## config.mk

```make
export PLATFORM = asap7
export DESIGN_NAME = data_demultiplexer
export DESIGN_NICKNAME = d
export VERILOG_FILES = /design/src/rtl/stream_pkg.sv /design/src/rtl/data_demux_out_reg.sv /design/src/rtl/data_demultiplexer.sv
export SDC_FILE = /design/constraint.sdc
export NUM_CORES = 1
export LEC_CHECK = 0
export ABC_AREA = 1
export BUFFER_PORTS_ARGS = -buffer_cell BUFx2_ASAP7_75t_R
export CAP_MARGIN = 20
export CORE_AREA = 1.2 1.2 15.4 12.8
export CORNER = TC
export CTS_CLUSTER_SIZE = 20
export DETAILED_ROUTE_END_ITERATION = 8
export DIE_AREA = 0 0 16.6 14
export PLACE_DENSITY = 0.89
export SKIP_LAST_GASP = 1
export SYNTH_ARGS = -nofsm -noshare
export SYNTH_HDL_FRONTEND = slang
export SYNTH_SLANG_ARGS = --single-unit
export TNS_END_PERCENT = 10
```

## constraint.sdc

```tcl
# times in ps, capacitances in fF
create_clock -name clk -period 280 [get_ports clk]
set_input_delay 14 -clock clk [delete_from_list [all_inputs] [get_ports clk]]
set_output_delay 14 -clock clk [all_outputs]
set_load 0.5 [all_outputs]
```

## src/rtl/stream_pkg.sv

```systemverilog
// Shared definitions for the stream demultiplexer: FSM encoding, statistics
// counter width and select-token sizing.
package stream_pkg;

  localparam int unsigned STATS_CNT_W = 32;

  typedef enum logic [1:0] {
    IDLE,
    ROUTE,
    DROP
  } demux_state_t;

  // A select token is at least one bit wide even for degenerate stream counts.
  function automatic int unsigned sel_width(input int unsigned n);
    int unsigned w;
    w = $clog2(n);
    return (w < 1) ? 1 : w;
  endfunction

endpackage

```

## src/rtl/data_demux_out_reg.sv

```systemverilog
// One-entry output buffer of the demultiplexer: holds a beat plus its destination
// tag, decodes the per-port valids and drains on the destination's ready.
module data_demux_out_reg #(
  parameter type         data_t       = logic [7:0],
  parameter int unsigned NUM_ELEMENTS = 8,
  parameter int unsigned NUM_STREAMS  = 4,
  parameter int unsigned SEL_W        = 2
) (
  input  logic                                    clk,
  input  logic                                    rst,
  input  logic                                    load,
  input  logic [SEL_W-1:0]                        load_dest,
  input  data_t [NUM_ELEMENTS-1:0]                load_data,
  input  logic [NUM_ELEMENTS-1:0]                 load_keep,
  input  logic                                    load_last,
  input  logic [NUM_STREAMS-1:0]                  out_ready,
  output logic                                    buf_valid,
  output logic                                    dest_ready,
  output logic [NUM_STREAMS-1:0]                  out_valid,
  output data_t [NUM_STREAMS-1:0][NUM_ELEMENTS-1:0] out_data,
  output logic [NUM_STREAMS-1:0][NUM_ELEMENTS-1:0] out_keep,
  output logic [NUM_STREAMS-1:0]                  out_last
);

  logic [SEL_W-1:0]         buf_dest;
  data_t [NUM_ELEMENTS-1:0] buf_data;
  logic [NUM_ELEMENTS-1:0]  buf_keep;
  logic                     buf_last;

  // A load in the same cycle as a drain wins, so the buffer stays full.
  always_ff @(posedge clk) begin
    if (rst) begin
      buf_valid <= 1'b0;
    end else if (load) begin
      buf_valid <= 1'b1;
    end else if (buf_valid && dest_ready) begin
      buf_valid <= 1'b0;
    end
  end

  always_ff @(posedge clk) begin
    if (load) begin
      buf_dest <= load_dest;
      buf_data <= load_data;
      buf_keep <= load_keep;
      buf_last <= load_last;
    end
  end

  always_comb begin
    dest_ready = 1'b0;
    out_valid  = '0;
    out_data   = '0;
    out_keep   = '0;
    out_last   = '0;
    for (int unsigned i = 0; i < NUM_STREAMS; i++) begin
      if (buf_dest == SEL_W'(i)) begin
        dest_ready   = out_ready[i];
        out_valid[i] = buf_valid;
      end
      out_data[i] = buf_data;
      out_keep[i] = buf_keep;
      out_last[i] = buf_last;
    end
  end

endmodule

```

## src/rtl/data_demultiplexer.sv

```systemverilog
// Routes one packet stream to NUM_STREAMS outputs, one packet per select token,
// through a registered output stage. Define DATA_DEMULTIPLEXER_STATS_EN for counters.
module data_demultiplexer
  import stream_pkg::*;
#(
  parameter type         data_t       = logic [7:0],
  parameter int unsigned NUM_ELEMENTS = 8,
  parameter int unsigned NUM_STREAMS  = 4,
  localparam int unsigned SEL_W       = sel_width(NUM_STREAMS)
) (
  input  logic                                    clk,
  input  logic                                    rst,
  input  logic                                    select_valid,
  output logic                                    select_ready,
  input  logic [SEL_W-1:0]                        select_data,
  input  logic                                    in_valid,
  output logic                                    in_ready,
  input  data_t [NUM_ELEMENTS-1:0]                in_data,
  input  logic [NUM_ELEMENTS-1:0]                 in_keep,
  input  logic                                    in_last,
  output logic [NUM_STREAMS-1:0]                  out_valid,
  input  logic [NUM_STREAMS-1:0]                  out_ready,
  output data_t [NUM_STREAMS-1:0][NUM_ELEMENTS-1:0] out_data,
  output logic [NUM_STREAMS-1:0][NUM_ELEMENTS-1:0] out_keep,
  output logic [NUM_STREAMS-1:0]                  out_last
`ifdef DATA_DEMULTIPLEXER_STATS_EN
  ,
  output logic [NUM_STREAMS-1:0][STATS_CNT_W-1:0] pkt_count,
  output logic [STATS_CNT_W-1:0]                  drop_count
`endif
);

  demux_state_t     state_q, state_d;
  logic [SEL_W-1:0] sel_q;
  logic             sel_in_range;
  logic             load;
  logic             buf_valid;
  logic             dest_ready;

  assign sel_in_range = ({1'b0, select_data} < (SEL_W + 1)'(NUM_STREAMS));

  always_ff @(posedge clk) begin
    if (rst) begin
      state_q <= IDLE;
    end else begin
      state_q <= state_d;
    end
  end

  always_ff @(posedge clk) begin
    if (select_valid && select_ready) begin
      sel_q <= select_data;
    end
  end

  always_comb begin
    state_d = state_q;
    case (state_q)
      IDLE:    if (select_valid) state_d = sel_in_range ? ROUTE : DROP;
      ROUTE:   if (in_valid && in_ready && in_last) state_d = IDLE;
      DROP:    if (in_valid && in_last) state_d = IDLE;
      default: state_d = IDLE;
    endcase
  end

  // Input gating follows the buffered beat's destination, not the new token.
  always_comb begin
    select_ready = 1'b0;
    in_ready     = 1'b0;
    load         = 1'b0;
    if (!rst) begin
      case (state_q)
        IDLE:  select_ready = 1'b1;
        ROUTE: begin
          in_ready = !buf_valid || dest_ready;
          load     = in_valid && (!buf_valid || dest_ready);
        end
        DROP:  in_ready = 1'b1;
        default: ;
      endcase
    end
  end

  data_demux_out_reg #(
    .data_t       (data_t),
    .NUM_ELEMENTS (NUM_ELEMENTS),
    .NUM_STREAMS  (NUM_STREAMS),
    .SEL_W        (SEL_W)
  ) u_out_reg (
    .clk        (clk),
    .rst        (rst),
    .load       (load),
    .load_dest  (sel_q),
    .load_data  (in_data),
    .load_keep  (in_keep),
    .load_last  (in_last),
    .out_ready  (out_ready),
    .buf_valid  (buf_valid),
    .dest_ready (dest_ready),
    .out_valid  (out_valid),
    .out_data   (out_data),
    .out_keep   (out_keep),
    .out_last   (out_last)
  );

`ifdef DATA_DEMULTIPLEXER_STATS_EN
  logic [STATS_CNT_W-1:0] pkt_q [NUM_STREAMS];
  logic [STATS_CNT_W-1:0] drop_q;

  always_ff @(posedge clk) begin
    if (rst) begin
      for (int unsigned i = 0; i < NUM_STREAMS; i++) begin
        pkt_q[i] <= '0;
      end
      drop_q <= '0;
    end else begin
      for (int unsigned i = 0; i < NUM_STREAMS; i++) begin
        pkt_q[i] <= pkt_q[i] + STATS_CNT_W'(out_valid[i] && out_ready[i] && out_last[i]);
      end
      drop_q <= drop_q + STATS_CNT_W'(state_q == DROP && in_valid && in_last);
    end
  end

  always_comb begin
    pkt_count = '0;
    for (int unsigned i = 0; i < NUM_STREAMS; i++) begin
      pkt_count[i] = pkt_q[i];
    end
    drop_count = drop_q;
  end
`endif

endmodule

```

======== After elaboration in Yosys (flattened, before gate mapping) ========
Index checks and enable logic that the tools add are counted.
cells by class
  add/subtract/negate cells ............... 0
  multiplexer cells ....................... 20
  bitwise operators ....................... 0
  div/mod/pow operators ................... 0
  multiply operators ...................... 0
  magnitude comparators ................... 0
  equality and inequality tests ........... 8
  reduce and logical (&&, ||, !) cells .... 12
  shift operators ......................... 0
operators by type and width
  kind                                                 count
  2-to-1 mux 1 bit                                     15
  equality test 2 bit, second input constant           3
  logical AND 1 bit                                    6
  2-to-1 mux 2 bit                                     3
  inequality test 2 bit, second input constant         3
  one-hot mux 2 bit (3 select lines)                   1
  equality test 2 x 1 -> 1 bit, second input constant  2
  logical NOT 2 bit                                    2
  AND reduction 3 bit                                  1
  one-hot mux 1 bit (2 select lines)                   1
  nonzero test 2 bit                                   1
  logical NOT 1 bit                                    1
  logical OR 1 bit                                     1
word-level totals
  memory bits (read-only) ................. 0
  bits of input ports ..................... 83
  flip-flop bits (word level) ............. 80
  bits in writable memories ............... 0
  latch bits .............................. 0
  output and inout bits ................... 298
  memories kept ........................... 0
  word-level logic and storage cells ...... 54

======== Depth between registers and ports, before layout ========
Gate-level depths: netlist of the first run.
  depth in word-level cells ............... 12
  mapped depth ............................ 10
  depth with buffers taken out ............ 7

======== Cells and area by module ========
Synthesis of the first run repeated with hierarchy kept, for this count alone.
unflattened totals
  cell total of the unflattened synthesis .. 580
  area total of the unflattened synthesis .. 61.586 um^2
by module, submodules not included
  module              area an instance (um^2)  cells an instance  instances  sequential area each (um^2)
  data_demux_out_reg  58.582                   557                1          22.162
  data_demultiplexer  3.003                    23                 1          0.875

======== Worst setup path before layout of the first run ========
No wires, ideal clock.
  kind .................................... reg-to-reg
  start ................................... reg u_out_reg.buf_dest[1]
  end ..................................... reg u_out_reg.buf_dest[0]
  path slack .............................. 16.7 ps
  cell stages (with the launch flop) ...... 10
  buffers on the path ..................... 3
  clock period less this slack ............ 263.3 ps
  data arrival time ....................... 241.9 ps
  setup time .............................. 21.3 ps
  required time ........................... 258.7 ps
  cell sequence ........................... DFFHQNx1 > BUFx6f > NOR2x1 > AOI21x1 > NAND2x1 > OAI21x1 > BUFx3 > BUFx2 > OAI21x1 > OAI21x1
on the way
  longest elaborated chain between the ends .. 9
  elaborated cells on any way between the ends .. 12
  classes of those cells .................. eq/ne (3); mux (6); reduce/logical (3)
ends and longest elaborated chain
  what                           RTL line                  text
  start, declared                data_demux_out_reg.sv:25  logic [SEL_W-1:0] buf_dest;
  start signal, assigned         data_demux_out_reg.sv:43  buf_dest <= load_dest;
  logical NOT 2 bit              data_demux_out_reg.sv:57  if (buf_dest == SEL_W'(i)) begin
  2-to-1 mux 1 bit (3 in a row)  data_demux_out_reg.sv:57
  2-to-1 mux 1 bit *             data_demux_out_reg.sv:57
  logical OR 1 bit *             data_demultiplexer.sv:76  load = in_valid && (!buf_valid || dest_ready);
  logical AND 1 bit *            data_demultiplexer.sv:76
  2-to-1 mux 1 bit *             data_demultiplexer.sv:72  case (state_q)
  2-to-1 mux 1 bit *             data_demultiplexer.sv:71  if (!rst) begin
Mark *: on every way between the ends. The rest lies on a longest branch, timed or not.
A chain may end at the register's enable or synchronous reset.

======== Worst setup path after layout of the first run ========
  start ................................... reg u_out_reg.buf_dest[1]
  end ..................................... out in_ready
on the way
  longest elaborated chain between the ends .. 8
  elaborated cells on any way between the ends .. 11
  classes of those cells .................. eq/ne (3); mux (6); reduce/logical (2)
ends and longest elaborated chain
  what                                  RTL line                  text
  logical NOT 2 bit                     data_demux_out_reg.sv:57
  2-to-1 mux 1 bit (3 in a row)         data_demux_out_reg.sv:57
  2-to-1 mux 1 bit *                    data_demux_out_reg.sv:57
  logical OR 1 bit *                    data_demultiplexer.sv:75  in_ready = !buf_valid || dest_ready;
  one-hot mux 1 bit (2 select lines) *  data_demultiplexer.sv:72
  2-to-1 mux 1 bit *                    data_demultiplexer.sv:71
  end, declared                         data_demultiplexer.sv:17  output logic in_ready,
Marked as above.

==> results of run 1 <==
final timing paths:
kind / end / cells past startpoint
max reg2reg: u_out_reg.out_data[10] / 8
min: state_q[0] / 5
min reg2reg: u_out_reg.buf_dest[0] / 1
max: in_ready / 6
layout by cell type (no fill, tap or decap), types with 4 or more instances in the layout:
master                synthesis  layout
AND3x1_ASAP7_75t_R            4       4
NOR2x1_ASAP7_75t_R            4       4
OAI21x1_ASAP7_75t_R         152     152
DFFHQNx1_ASAP7_75t_R         79      78
BUFx2_ASAP7_75t_R           237     605
BUFx6f_ASAP7_75t_R            3      14
INVx1_ASAP7_75t_R           151     150
BUFx3_ASAP7_75t_R             1      11
BUFx4_ASAP7_75t_R             0       9
where the power goes:
group | internal [W] | switching [W]
Combinational | 0.000441 | 0.000418
Sequential | 0.000499 | 0.0000337
Clock | 0.000100 | 0.000115
registers in the layout, indices dropped and copies added, names as in the netlist:
name	count
u_out_reg.buf_keep	8
u_out_reg.out_data	64
sel_q	2
state_q	1
u_out_reg.buf_valid	1
u_out_reg.buf_dest	2
u_out_reg.buf_last	1
what timing repair did:
action | CTS | global route
hold buffers | 183 | 42
setup buffers | 1 | 0
cloned | 0 | 0
pin swaps | 2 | 1
hold endpoints to repair | 77 | 16
gates resized for setup | 2 | 2
setup endpoints to repair | 1 | 31
layout make-up:
| type | count | area, sq um |
|---|---|---|
| Clock buffer | 13 | 1.52 |
| Clock inverter | 2 | 0.146 |
| Fill cell | 667 | 59.0 |
| Inverter | 154 | 6.81 |
| Multi-Input combinational cell | 174 | 20.1 |
| Sequential cell | 79 | 23.1 |
| Tap cell | 84 | 2.45 |
| Timing Repair Buffer | 631 | 47.4 |
routing by layer:
metal,wire (um),up-vias,part of all wire
M6,0,0,0
M1,-,2518,-
M5,155,0,0.070
M4,360,157,0.16
M2,694,3268,0.32
M7,0,-,0
M3,992,605,0.45
tightest hold or removal path, stage by stage:
cell and delay, ps:
BUFx2_ASAP7_75t_R 14, BUFx2_ASAP7_75t_R 18, NOR2x1_ASAP7_75t_R 11, INVx1_ASAP7_75t_R 14, OAI21x1_ASAP7_75t_R 10
logic make-up (layout without fill, tap and decap cells):
family,count (synthesis),after routing
AOI/OAI and AO/OA,156,156
buffers and inverters,400,800
DFF,79,79
and+or+nand+nor,18,18
stage by stage:
step	instance area, sq um	std cells	hold slack [ps]
after floorplan	69.0	653	18.5
after global placement	83.1	896	36.0
after detailed placement	83.1	896	36.4
after CTS	98.3	1095	-35.3
after global routing	101	1137	-0.00761
final	101	1137	3.75
==> results summary, run 1 <==
The first-pass iteration count of the detailed router is 4. In the global route stage, M3 resource usage came out at 0.212. The layer flagged by global routing as most heavily used is M3.

The fraction of the mapped netlist area in compound gates came out at 0.263. For this design the top-level I/O count stands at 381. Synthesis inferred 79 register bits.

The growth of design area from synthesis to finish is 46.9%. The fraction of the mapped netlist area in adder cells came out at 0. OpenSTA, run right after detailed placement, puts the worst setup slack at 5.77 ps.

The count of unresolved DRC violations after routing came out at 0. The sequential-to-total area share from yosys stat is 0.334. The dominant combinational cell family by area after synthesis is buffers and inverters. The number of H-tree levels is 3.

Summed over all instances, the cell type with the most area after synthesis is DFFHQNx1_ASAP7_75t_R. The netlist uses 18 different library cells. In this run the horizontal extent of the chip is 16.6 um. For this run, global-route usage on M2 was measured as 0.208. The total leakage power came out at 88.3 nW. The total count of hold-check failures in the final report came out at 0.

The data arrival at the endpoint of the critical path is 261 ps. Walking the worst path, the cells encountered are BUFx3 -> NAND3x1 -> NAND2x1 -> OAI21x1 -> INVx2 -> BUFx3. TritonCTS built the clock tree. The required time of the critical path is 266 ps. The hold path startpoint is rst. Setup repair after global routing could not meet its margin everywhere. The share of synthesized area in the top cell type comes to 0.334. After layout, the worst setup slack is 4.69 ps. The starting utilization of the core area is 0.430.

The most critical setup path has its startpoint at u_out_reg.buf_dest[1]. The clock sink count came out at 79. The area fraction in and, or, nand and nor cells after synthesis came out at 0.0279.

Clock tree synthesis inserted a total of 9 buffers. The net count of the mapped netlist is 736. Each instance of the synthesized netlist takes up on average 0.106 sq um. The final count of pins violating max slew came out at 0. Among all stages on the critical path, the largest delay is contributed by DFFHQNx1_ASAP7_75t_R. The share of flip-flops with an asynchronous set or reset came out at 0. The worst supply voltage drop on vdd is 0.00668 V. The number of standard cells after synthesis is 653. The root buffer selected by CTS is BUFx4_ASAP7_75t_R. The detailed router's first-iteration violation count is 56. The clock passes through at most 2 buffers. The maximum fanout along the worst path came out at 4.

The first global-routing pass estimated 3.27 mm of wire. In the finished design, the share of the clock period the worst path needs comes to 0.983. The worst-case register-to-register setup slack is 8 ps. The max-cap check violation count is 0. At the end of routability-driven placement, the weighted congestion stood at 0.551.

The path type of the worst setup path is flip-flop to primary output. The areal power density over the cells came out at 15,800 nW/um^2. The core utilization of the finished layout is 0.632.

The die covers 232 sq um. The count of inserted antenna diode cells came out at 0. After synthesis, the most frequently instantiated cells are BUFx2_ASAP7_75t_R, OAI21x1_ASAP7_75t_R, INVx1_ASAP7_75t_R. Total power for the finished layout comes to 0.00161 W. Of the cells placed in the final design, the portion with a size suffix greater than 1 is 0.622. The aggregate routed wire length is 2.20 mm. The sum of net half-perimeters after detailed placement is 1.50 mm. The number of placement rows came out at 42. In this run the cell area of the synthesized design comes to 69.0 sq um. The worst setup skew after layout came out at 4.16 ps. On the critical path the largest part of the delay comes from buffers and inverters. The via count of the routed design came out at 6,548. The transition time at the pin with the least slew margin came out at 123 ps. The largest net degree at the start of global routing is 27. Of the total synthesized cell area, the portion taken by XOR and XNOR cells is 0. For this run, the leading register cell type out of synthesis is DFFHQNx1_ASAP7_75t_R. The total of endpoints with negative setup slack in the final report came out at 0. The number of nets still failing antenna checks after routing is 0.

In the routed layout, each cell is associated on average with a via count of 5.76. The fmax is 3.63 GHz. The source-to-sink clock delay at the later pin of the worst-skew pair came out at 63 ps. The biggest cell delay along the critical path came out at 68 ps.

The headroom to the max-slew limit is 0.614. The launch instance of the worst register-to-register path is u_out_reg.buf_dest[0]. For this run, the number of Yosys warnings is 1. The number of global-route vias before repair came out at 6,393. The number of buffers and inverters on the critical path is 3. The number of nets in the layout is 1,132.

The area inside the core boundary is 160 sq um. The global-route usage over all layers is 0.110. The run finished with clean final reports.

The final critical-path required period came out at 275 ps. Sorting the synthesized cells by area gives the leading types as DFFHQNx1_ASAP7_75t_R, OAI21x1_ASAP7_75t_R, BUFx2_ASAP7_75t_R. The detail-routed net length per standard cell came out at 1.94 um. The path type of the worst min-delay path is primary input to flip-flop.

In the global route stage, M4 resource usage came out at 0.0707. The final setup TNS came out at 0 ps. The quantity of I/O buffers inserted on ports came out at 380. The worst setup path is captured at a primary output. The leading cell type by number of instances after synthesis is BUFx2_ASAP7_75t_R.

The worst setup path is launched from a flip-flop. In this run the vertical extent of the chip is 14 um. Summed over all layers, the global routing overflow is 0. The CTS clock-pin slew for the worst setup and hold paths came out at 22 ps. The cell that appears most often on the critical path is BUFx3_ASAP7_75t_R.
Power figures use the tool's default switching activity.
==> run 2, diff against run 1 <==
--- a/config.mk
+++ b/config.mk
@@ -5,14 +5,13 @@
 export SDC_FILE = /design/constraint.sdc
 export NUM_CORES = 1
 export LEC_CHECK = 0
-export ABC_AREA = 1
 export BUFFER_PORTS_ARGS = -buffer_cell BUFx2_ASAP7_75t_R
 export CAP_MARGIN = 20
-export CORE_AREA = 1.2 1.2 15.4 12.8
+export CORE_AREA = 1 1 14.6 12.1
 export CORNER = TC
 export CTS_CLUSTER_SIZE = 20
 export DETAILED_ROUTE_END_ITERATION = 8
-export DIE_AREA = 0 0 16.6 14
+export DIE_AREA = 0 0 15.6 13.1
 export PLACE_DENSITY = 0.89
 export SKIP_LAST_GASP = 1
 export SYNTH_ARGS = -nofsm -noshare
==> run 2 against run 1 <==
The run now ends with negative setup slack unresolved. Non-clock buffer count shrank 62. Count of clock-buffer cells in the layout increased by 1. Sequential cell count is the same. Cell count down 12%. Worst hold slack improved by 0.67 ps. Sequential power is 6.9% higher. Clock skew is essentially flat. Via count fell by 16%. Area after synthesis decreased by 11%. Critical path depth unchanged. Setup slack got worse by 21 ps. Wire length is 20% lower.
==> results summary, run 2 <==
The global-route wire length before repair came out at 2.55 mm. The number of global-route vias before repair is 5,487. TritonCTS built the clock tree. The post-synthesis average cell area is 0.107 sq um. The share of total power dissipated in the clock network is 0.188.

The routed design uses 776 um of M3 wire. For hold timing, the worst endpoint is u_out_reg.out_data[3]. The worst setup path is launched from a flip-flop. The sum of routed wire segments on M2 came out at 546 um. In this run the worst hold path is classified as primary input to flip-flop.

The number of synthesized register bits is 79. The startpoint of the worst setup timing path is u_out_reg.buf_dest[1]. Clock tree synthesis inserted a total of 9 buffers. Setup violations remaining at the end of the flow were counted as 1.

In the synthesized netlist the async set-or-reset flop fraction comes to 0. The sequential share of power came out at 0.343. The switching power came out at 0.000487 W. At the pin with the least slew margin, the transition time is 54.6 ps. The number of standard cells after synthesis came out at 573. The number of nets still failing antenna checks after routing came out at 0. The number of nets in the layout came out at 1,000.

The final global-route overflow total came out at 0. In this run the core area contains 40 standard-cell rows. After synthesis, the most frequently instantiated cells are BUFx2_ASAP7_75t_R, INVx1_ASAP7_75t_R, DFFHQNx1_ASAP7_75t_R. Yosys attributes the largest share of cell area to DFFHQNx1_ASAP7_75t_R, BUFx2_ASAP7_75t_R, OA21x2_ASAP7_75t_R. The aggregate routed wire length came out at 1.75 mm. The quantity of I/O buffers inserted on ports came out at 380. The largest net degree at the start of global routing is 19. The hold path startpoint is in_data[3].

The maximum fanout along the worst path came out at 4. The filler cell count came out at 628. The vertical die dimension is 13.1 um. The growth of design area from synthesis to finish came out at 48.1%.

The count of inserted antenna diode cells is 0. The starting utilization of the core area is 0.418. The count of unresolved DRC violations after routing came out at 0.

Routability-driven placement finished with a final weighted congestion of 0.558. The cell area that synthesis handed to floorplanning was 61.2 sq um. 381 I/O pins were placed. The pre-CTS setup slack came out at 12.0 ps. Of the total power, the share spent switching nets is 0.293. The average via count per standard cell came out at 5.52. Setup slack on the critical path of the routed design comes to -16.4 ps. The worst hold margin is 4.42 ps. The sum of net half-perimeters after detailed placement came out at 1.29 mm. The headroom to the max-slew limit is 0.830.

The number of flip-flops in the largest register is 64. The H-tree was split into 3 levels. From left edge to right edge, the die measures 15.6 um. The total count of hold-check failures in the final report is 0. The via count of the routed design came out at 5,527. The core region is 146 sq um. The worst setup path is captured at a primary output.

Yosys instantiated no cell more often than BUFx2_ASAP7_75t_R. Once layout is complete, the utilization of the core stands at 0.619. The areal power density over the cells is 18,300 nW/um^2. Setup repair after global routing could not meet its margin everywhere.

The clock drives 79 sinks. The sequential-to-total area share from yosys stat is 0.376. Counting I/O delays and the setup requirement, the final critical path takes 296 ps. The CTS clock-pin slew for the worst setup and hold paths is 26 ps. In the layout the commonest cells are BUFx2_ASAP7_75t_R, INVx1_ASAP7_75t_R, DFFHQNx1_ASAP7_75t_R.

The critical path is of the flip-flop to primary output type. For the worst flop-to-flop path, the logic depth is 7. The number of distinct library cells after synthesis came out at 15. Max-cap violations in this run came to 0. Setup slack on the worst reg-to-reg path comes out at 21 ps. The part of the total power dissipated in combinational logic is 0.468. The source-to-sink clock delay at the later pin of the worst-skew pair is 64 ps. The final reports fail on negative setup slack. The data arrival at the endpoint of the critical path came out at 282 ps.

The first TritonRoute pass finished after 4 iterations. The worst hold path cell count is 4. Based on the critical path, the design can be clocked at up to 3.37 GHz.

Once the clock tree was built, the resizer swapped 0 gates to a different size. The largest buffer count on any clock path is 2. The run finished, with violations left. The number of warning messages in the yosys log is 1. The worst setup skew after layout is 4.12 ps. The most frequently used flop master after synthesis is DFFHQNx1_ASAP7_75t_R. Once placement finished, the instance area stood at 75.2 sq um.

The portion of synthesized cell area occupied by the leading cell type is 0.376. CTS placed an instance of BUFx4_ASAP7_75t_R at the clock tree root. IR analysis of the VDD net gives a maximum drop of 0.00633 V. The final count of pins violating max slew came out at 0. Total power for the finished layout comes to 0.00166 W.

The internal power summed over all cells came out at 0.00118 W. The worst register-to-register path ends at u_out_reg.out_data[8]. The floorplan die area is 204 sq um. The library cell used most frequently in the layout, excluding fill and tap cells, is BUFx2_ASAP7_75t_R.

The net count of the mapped netlist is 656. The required time of the critical path is 266 ps. The ratio of final minimum period to clock period came out at 1.06.

The area of all placed cells without fillers came out at 90.6 sq um. The fraction of final layout cells with drive strength greater than 1 came out at 0.721. The launch instance of the worst register-to-register path is u_out_reg.buf_dest[1].

Wire segments on M4 add up to 252 um in the final route. Across every metal layer, demand over resource in global routing totals 0.0972. Summed over all instances, the cell type with the most area after synthesis is DFFHQNx1_ASAP7_75t_R. For this block, the initial DRC count from the detailed router was 60. The total leakage power came out at 84.0 nW. The detail-routed net length per standard cell came out at 1.75 um.
[run 2: cell count changes after synthesis, sizes merged, moves of 10 or more]
cell / delta
BUF: -10
INV: -70
NAND2: +74
OA21: +75
OAI21: -152
[run 2: kinds of logic after synthesis]
| family | share of synthesized area |
|---|---|
| AO/OA/AOI/OAI | 0.140 |
| flip-flops | 0.376 |
| AND/OR/NAND/NOR | 0.130 |
| buffers and inverters | 0.354 |
[run 2: layout make-up]
type | count | area, sq um | area share
Inverter | 84 | 3.67 | 0.0405
Timing Repair Buffer | 569 | 42.3 | 0.467
Sequential cell | 79 | 23.0 | 0.254
Clock inverter | 1 | 0.0729 | 0.000805
Tap cell | 80 | 2.33 | 0.0257
Multi-Input combinational cell | 174 | 16.5 | 0.182
Clock buffer | 14 | 2.64 | 0.0291
[run 2: critical path: stages, from the launching register on]
cell	delay (ps)
DFFHQNx1_ASAP7_75t_R	66
NOR2x1_ASAP7_75t_R	18
OA211x2_ASAP7_75t_R	40
AO21x1_ASAP7_75t_R	30
OR3x1_ASAP7_75t_R	34
INVx1_ASAP7_75t_R	11
BUFx2_ASAP7_75t_R	18
[run 2: metrics by stage]
stage               std cells  setup TNS, ps
global route             1001          -28.5
global placement          813              0
CTS                       986          -10.3
finish                   1001          -16.4
floorplan                 573              0
detailed placement        813              0
[run 2: metal layers]
layer	global-route usage	up-vias
M7	0	-
M2	0.179	2602
M1	-	2181
M6	0	2
M5	0.0545	2
M3	0.189	514
M4	0.0594	226
[run 2: power by group through the flow]
stage               Sequential, W  Combinational (W)  Clock, W
detailed placement       0.000585           0.000726         0
floorplan                0.000578           0.000541         0
global placement         0.000585           0.000712         0
CTS                      0.000570           0.000773  0.000317
finish                   0.000570           0.000778  0.000313
global route             0.000577           0.000822  0.000327
[run 2: repair_timing]
action,CTS,global route
endpoints found under the setup margin,1,1
hold buffers,155,15
setup buffers,3,0
hold endpoints to repair,77,15
pin swaps,0,1
[run 2: worst max path at each step]
stage | slack [ps] | endpoint
floorplan | 23 | u_out_reg.buf_dest[0]
global placement | 18 | u_out_reg.out_data[4]
detailed placement | 12 | u_out_reg.out_data[8]
CTS | -10 | in_ready
global route | -29 | in_ready
finish | -16 | in_ready
==> run 3, diff against run 2 <==
--- a/config.mk
+++ b/config.mk
@@ -7,12 +7,12 @@
 export LEC_CHECK = 0
 export BUFFER_PORTS_ARGS = -buffer_cell BUFx2_ASAP7_75t_R
 export CAP_MARGIN = 20
-export CORE_AREA = 1 1 14.6 12.1
+export CORE_AREA = 1 1 15.3 12.7
 export CORNER = TC
 export CTS_CLUSTER_SIZE = 20
 export DETAILED_ROUTE_END_ITERATION = 8
-export DIE_AREA = 0 0 15.6 13.1
-export PLACE_DENSITY = 0.89
+export DIE_AREA = 0 0 16.3 13.7
+export PLACE_DENSITY = 0.85
 export SKIP_LAST_GASP = 1
 export SYNTH_ARGS = -nofsm -noshare
 export SYNTH_HDL_FRONTEND = slang
==> constraint.sdc (replaced) <==
# times in ps, capacitances in fF
create_clock -name clk -period 250 [get_ports clk]
set_input_delay 12.5 -clock clk [delete_from_list [all_inputs] [get_ports clk]]
set_output_delay 12.5 -clock clk [all_outputs]
set_load 0.5 [all_outputs]
==> run 3 against run 2 <==
The run still ends with negative setup slack unresolved. Count of clock-buffer cells in the layout down 1. Design area grew 5.1%. Sequential cell count is the same. Via count is 3.9% higher.
==> results summary, run 3 (same netlist as run 2, synthesis figures left out) <==
The run finished, with violations left. The checks that failed: negative setup slack. The number of nets in the layout is 1,042. The number of nets still failing antenna checks after routing came out at 0. The maximum fanout along the worst path is 4. Setup violations remaining at the end of the flow were counted as 76. The critical path goes through NOR2x1 -> OA211x2 -> AO21x1 -> OR3x1 -> INVx1 -> BUFx3. The sequential cells in the finished layout cover a total of 23.1 sq um. The slack of the critical path came out at -32.9 ps. The CTS buffer count came out at 9.

Setup repair after global routing could not meet its margin everywhere. By startpoint and endpoint, the worst setup path is classified as flip-flop to primary output. The final count of pins violating max slew is 0.

The final weighted congestion in routability-driven placement is 0.562. The first-pass iteration count of the detailed router came out at 4. The post-layout instance count excluding filler cells came out at 1,049. The total count of hold-check failures in the final report is 0. The number of ports placed on the die boundary came out at 381.

The number of flip-flops in the largest register is 64. The first global-routing pass estimated 2.67 mm of wire. The largest net degree at the start of global routing is 17. The final setup TNS came out at -1767 ps. The slowest stage cell on the critical path is DFFHQNx1_ASAP7_75t_R. The worst pin sits at a relative slew slack of 0.857. The most frequent standard cell in the layout excluding fill and tap cells is BUFx2_ASAP7_75t_R. Clock-pin slew was measured on the worst setup and hold paths at 26 ps.

In this run the deepest clock path goes through 2 buffers. The count of inserted antenna diode cells came out at 0. The path type of the worst min-delay path is primary input to flip-flop.

The areal power density over the cells is 18,700 nW/um^2. In the routed layout, each cell is associated on average with a via count of 5.47. The filler cell count came out at 742. The placed instance count is 824. The transition time at the pin with the least slew margin is 45.8 ps. Clock tree synthesis found a total of 79 sinks.

The ratio of final minimum period to clock period came out at 1.13. The aggregate routed wire length is 1.87 mm. The sort of element at the end of the critical path is a primary output. The worst setup skew after layout is 3.78 ps. The quantity of I/O buffers inserted on ports came out at 380.

After the first detailed-routing iteration, the DRC count stood at 58. The total area inside the core boundary comes to 166 sq um. The tool flagged a number of max-cap violations equal to 0. The detail-routed net length per standard cell is 1.78 um. Global routing finished with a remaining overflow of 0. Static timing analysis puts the maximum clock frequency at 3.54 GHz. The number of placement rows came out at 43. The total leakage power came out at 92.4 nW. The area used by multi-input combinational logic came out at 17.2 sq um. The sum of net half-perimeters after detailed placement is 1.25 mm. The horizontal die dimension came out at 16.3 um. The required time of the critical path is 238 ps.

The die is 13.7 um tall. The source-to-sink clock delay at the later pin of the worst-skew pair is 64 ps. Grouping stages by cell kind, the critical path spends the most delay in flip-flops.

The number of H-tree levels came out at 3. Compared with the post-synthesis result, the final layout area differs by 55.7%. Hold is met by 2.53 ps. STA classifies the critical path startpoint as a flip-flop. Of the cells placed in the final design, the portion with a size suffix greater than 1 is 0.748.

In the layout the commonest cells are BUFx2_ASAP7_75t_R, INVx1_ASAP7_75t_R, DFFHQNx1_ASAP7_75t_R. The sum of internal, switching and leakage power is 0.00178 W. For this configuration, the core starts out at a cell density of 0.370. The global-route usage over all layers is 0.0932. The biggest cell delay along the critical path is 67 ps. Together, buffers and inverters on the worst path number 2. The data arrival at the endpoint of the critical path came out at 270 ps. The number of global-route vias before repair came out at 5,667.

The final critical-path required period is 283 ps. For this block, the via count after detailed routing is 5,743. The root buffer cell chosen for the clock tree is BUFx4_ASAP7_75t_R. The worst supply voltage drop on vdd came out at 0.00806 V. TritonCTS built the clock tree. The count of unresolved DRC violations after routing is 0. The floorplan die area is 223 sq um.
-- run 3: cell types whose count changed in the layout (fill, tap and decap cells not counted), moves of 2 or more --
cell                 change
BUFx4f_ASAP7_75t_R       +3
BUFx4_ASAP7_75t_R        +2
BUFx2_ASAP7_75t_R       +26
BUFx12f_ASAP7_75t_R      +6
BUFx6f_ASAP7_75t_R       +4
NAND2x2_ASAP7_75t_R     +12
BUFx3_ASAP7_75t_R        +3
BUFx24_ASAP7_75t_R       -3
NAND2x1_ASAP7_75t_R     -12
-- run 3: worst paths after layout --
check / start / endpoint / slack, ps / cells past startpoint
hold / removal: in_data[3] / u_out_reg.out_data[3] / 3 / 4
setup reg to reg: u_out_reg.buf_dest[1] / u_out_reg.buf_dest[0] / -32 / 9
hold reg to reg: u_out_reg.out_data[63] / u_out_reg.out_data[63] / 65 / 2
setup / recovery: u_out_reg.buf_dest[1] / in_ready / -33 / 6
-- run 3: power breakdown --
part	internal, W	total (W)	switching, W
Sequential	0.000559	0.000645	0.0000860
Clock	0.000106	0.000235	0.000128
Combinational	0.000557	0.000900	0.000343
-- run 3: routing by layer --
layer / vias to the layer above / GRT usage / wire length, um
M1: 2265 / - / -
M7: - / 0 / 0
M3: 498 / 0.184 / 853
M5: 0 / 0.0557 / 187
M4: 221 / 0.0654 / 293
M6: 0 / 0 / 0
M2: 2759 / 0.156 / 532
-- run 3: cell type report --
| type | instances | share of cell area |
|---|---|---|
| Clock buffer | 13 | 0.0155 |
| Clock inverter | 2 | 0.00153 |
| Inverter | 84 | 0.0387 |
| Multi-Input combinational cell | 174 | 0.181 |
| Sequential cell | 79 | 0.242 |
| Tap cell | 86 | 0.0263 |
| Timing Repair Buffer | 611 | 0.495 |
-- run 3: repair_timing --
action / CTS / global route
pin swaps: 3 / 2
gates cloned: 5 / 2
resized for setup: 22 / 8
endpoints found under the setup margin: 72 / 76
hold endpoints to repair: 77 / 32
setup buffers: 5 / 1
hold buffers: 165 / 32
-- run 3: worst min-delay path, cell delays in order --
cell and delay [ps]:
BUFx2_ASAP7_75t_R 15, BUFx2_ASAP7_75t_R 17, BUFx2_ASAP7_75t_R 17, OA21x2_ASAP7_75t_R 23
-- run 3: per-stage QoR --
step,utilization,setup WS [ps],area [sq um]
CTS,0.557,-37.6,92.2
global placement,0.460,-13.3,76.2
floorplan,-,-0.816,61.3
detailed placement,0.460,-17.7,76.2
finish,0.576,-32.9,95.3
global route,0.576,-46.6,95.3
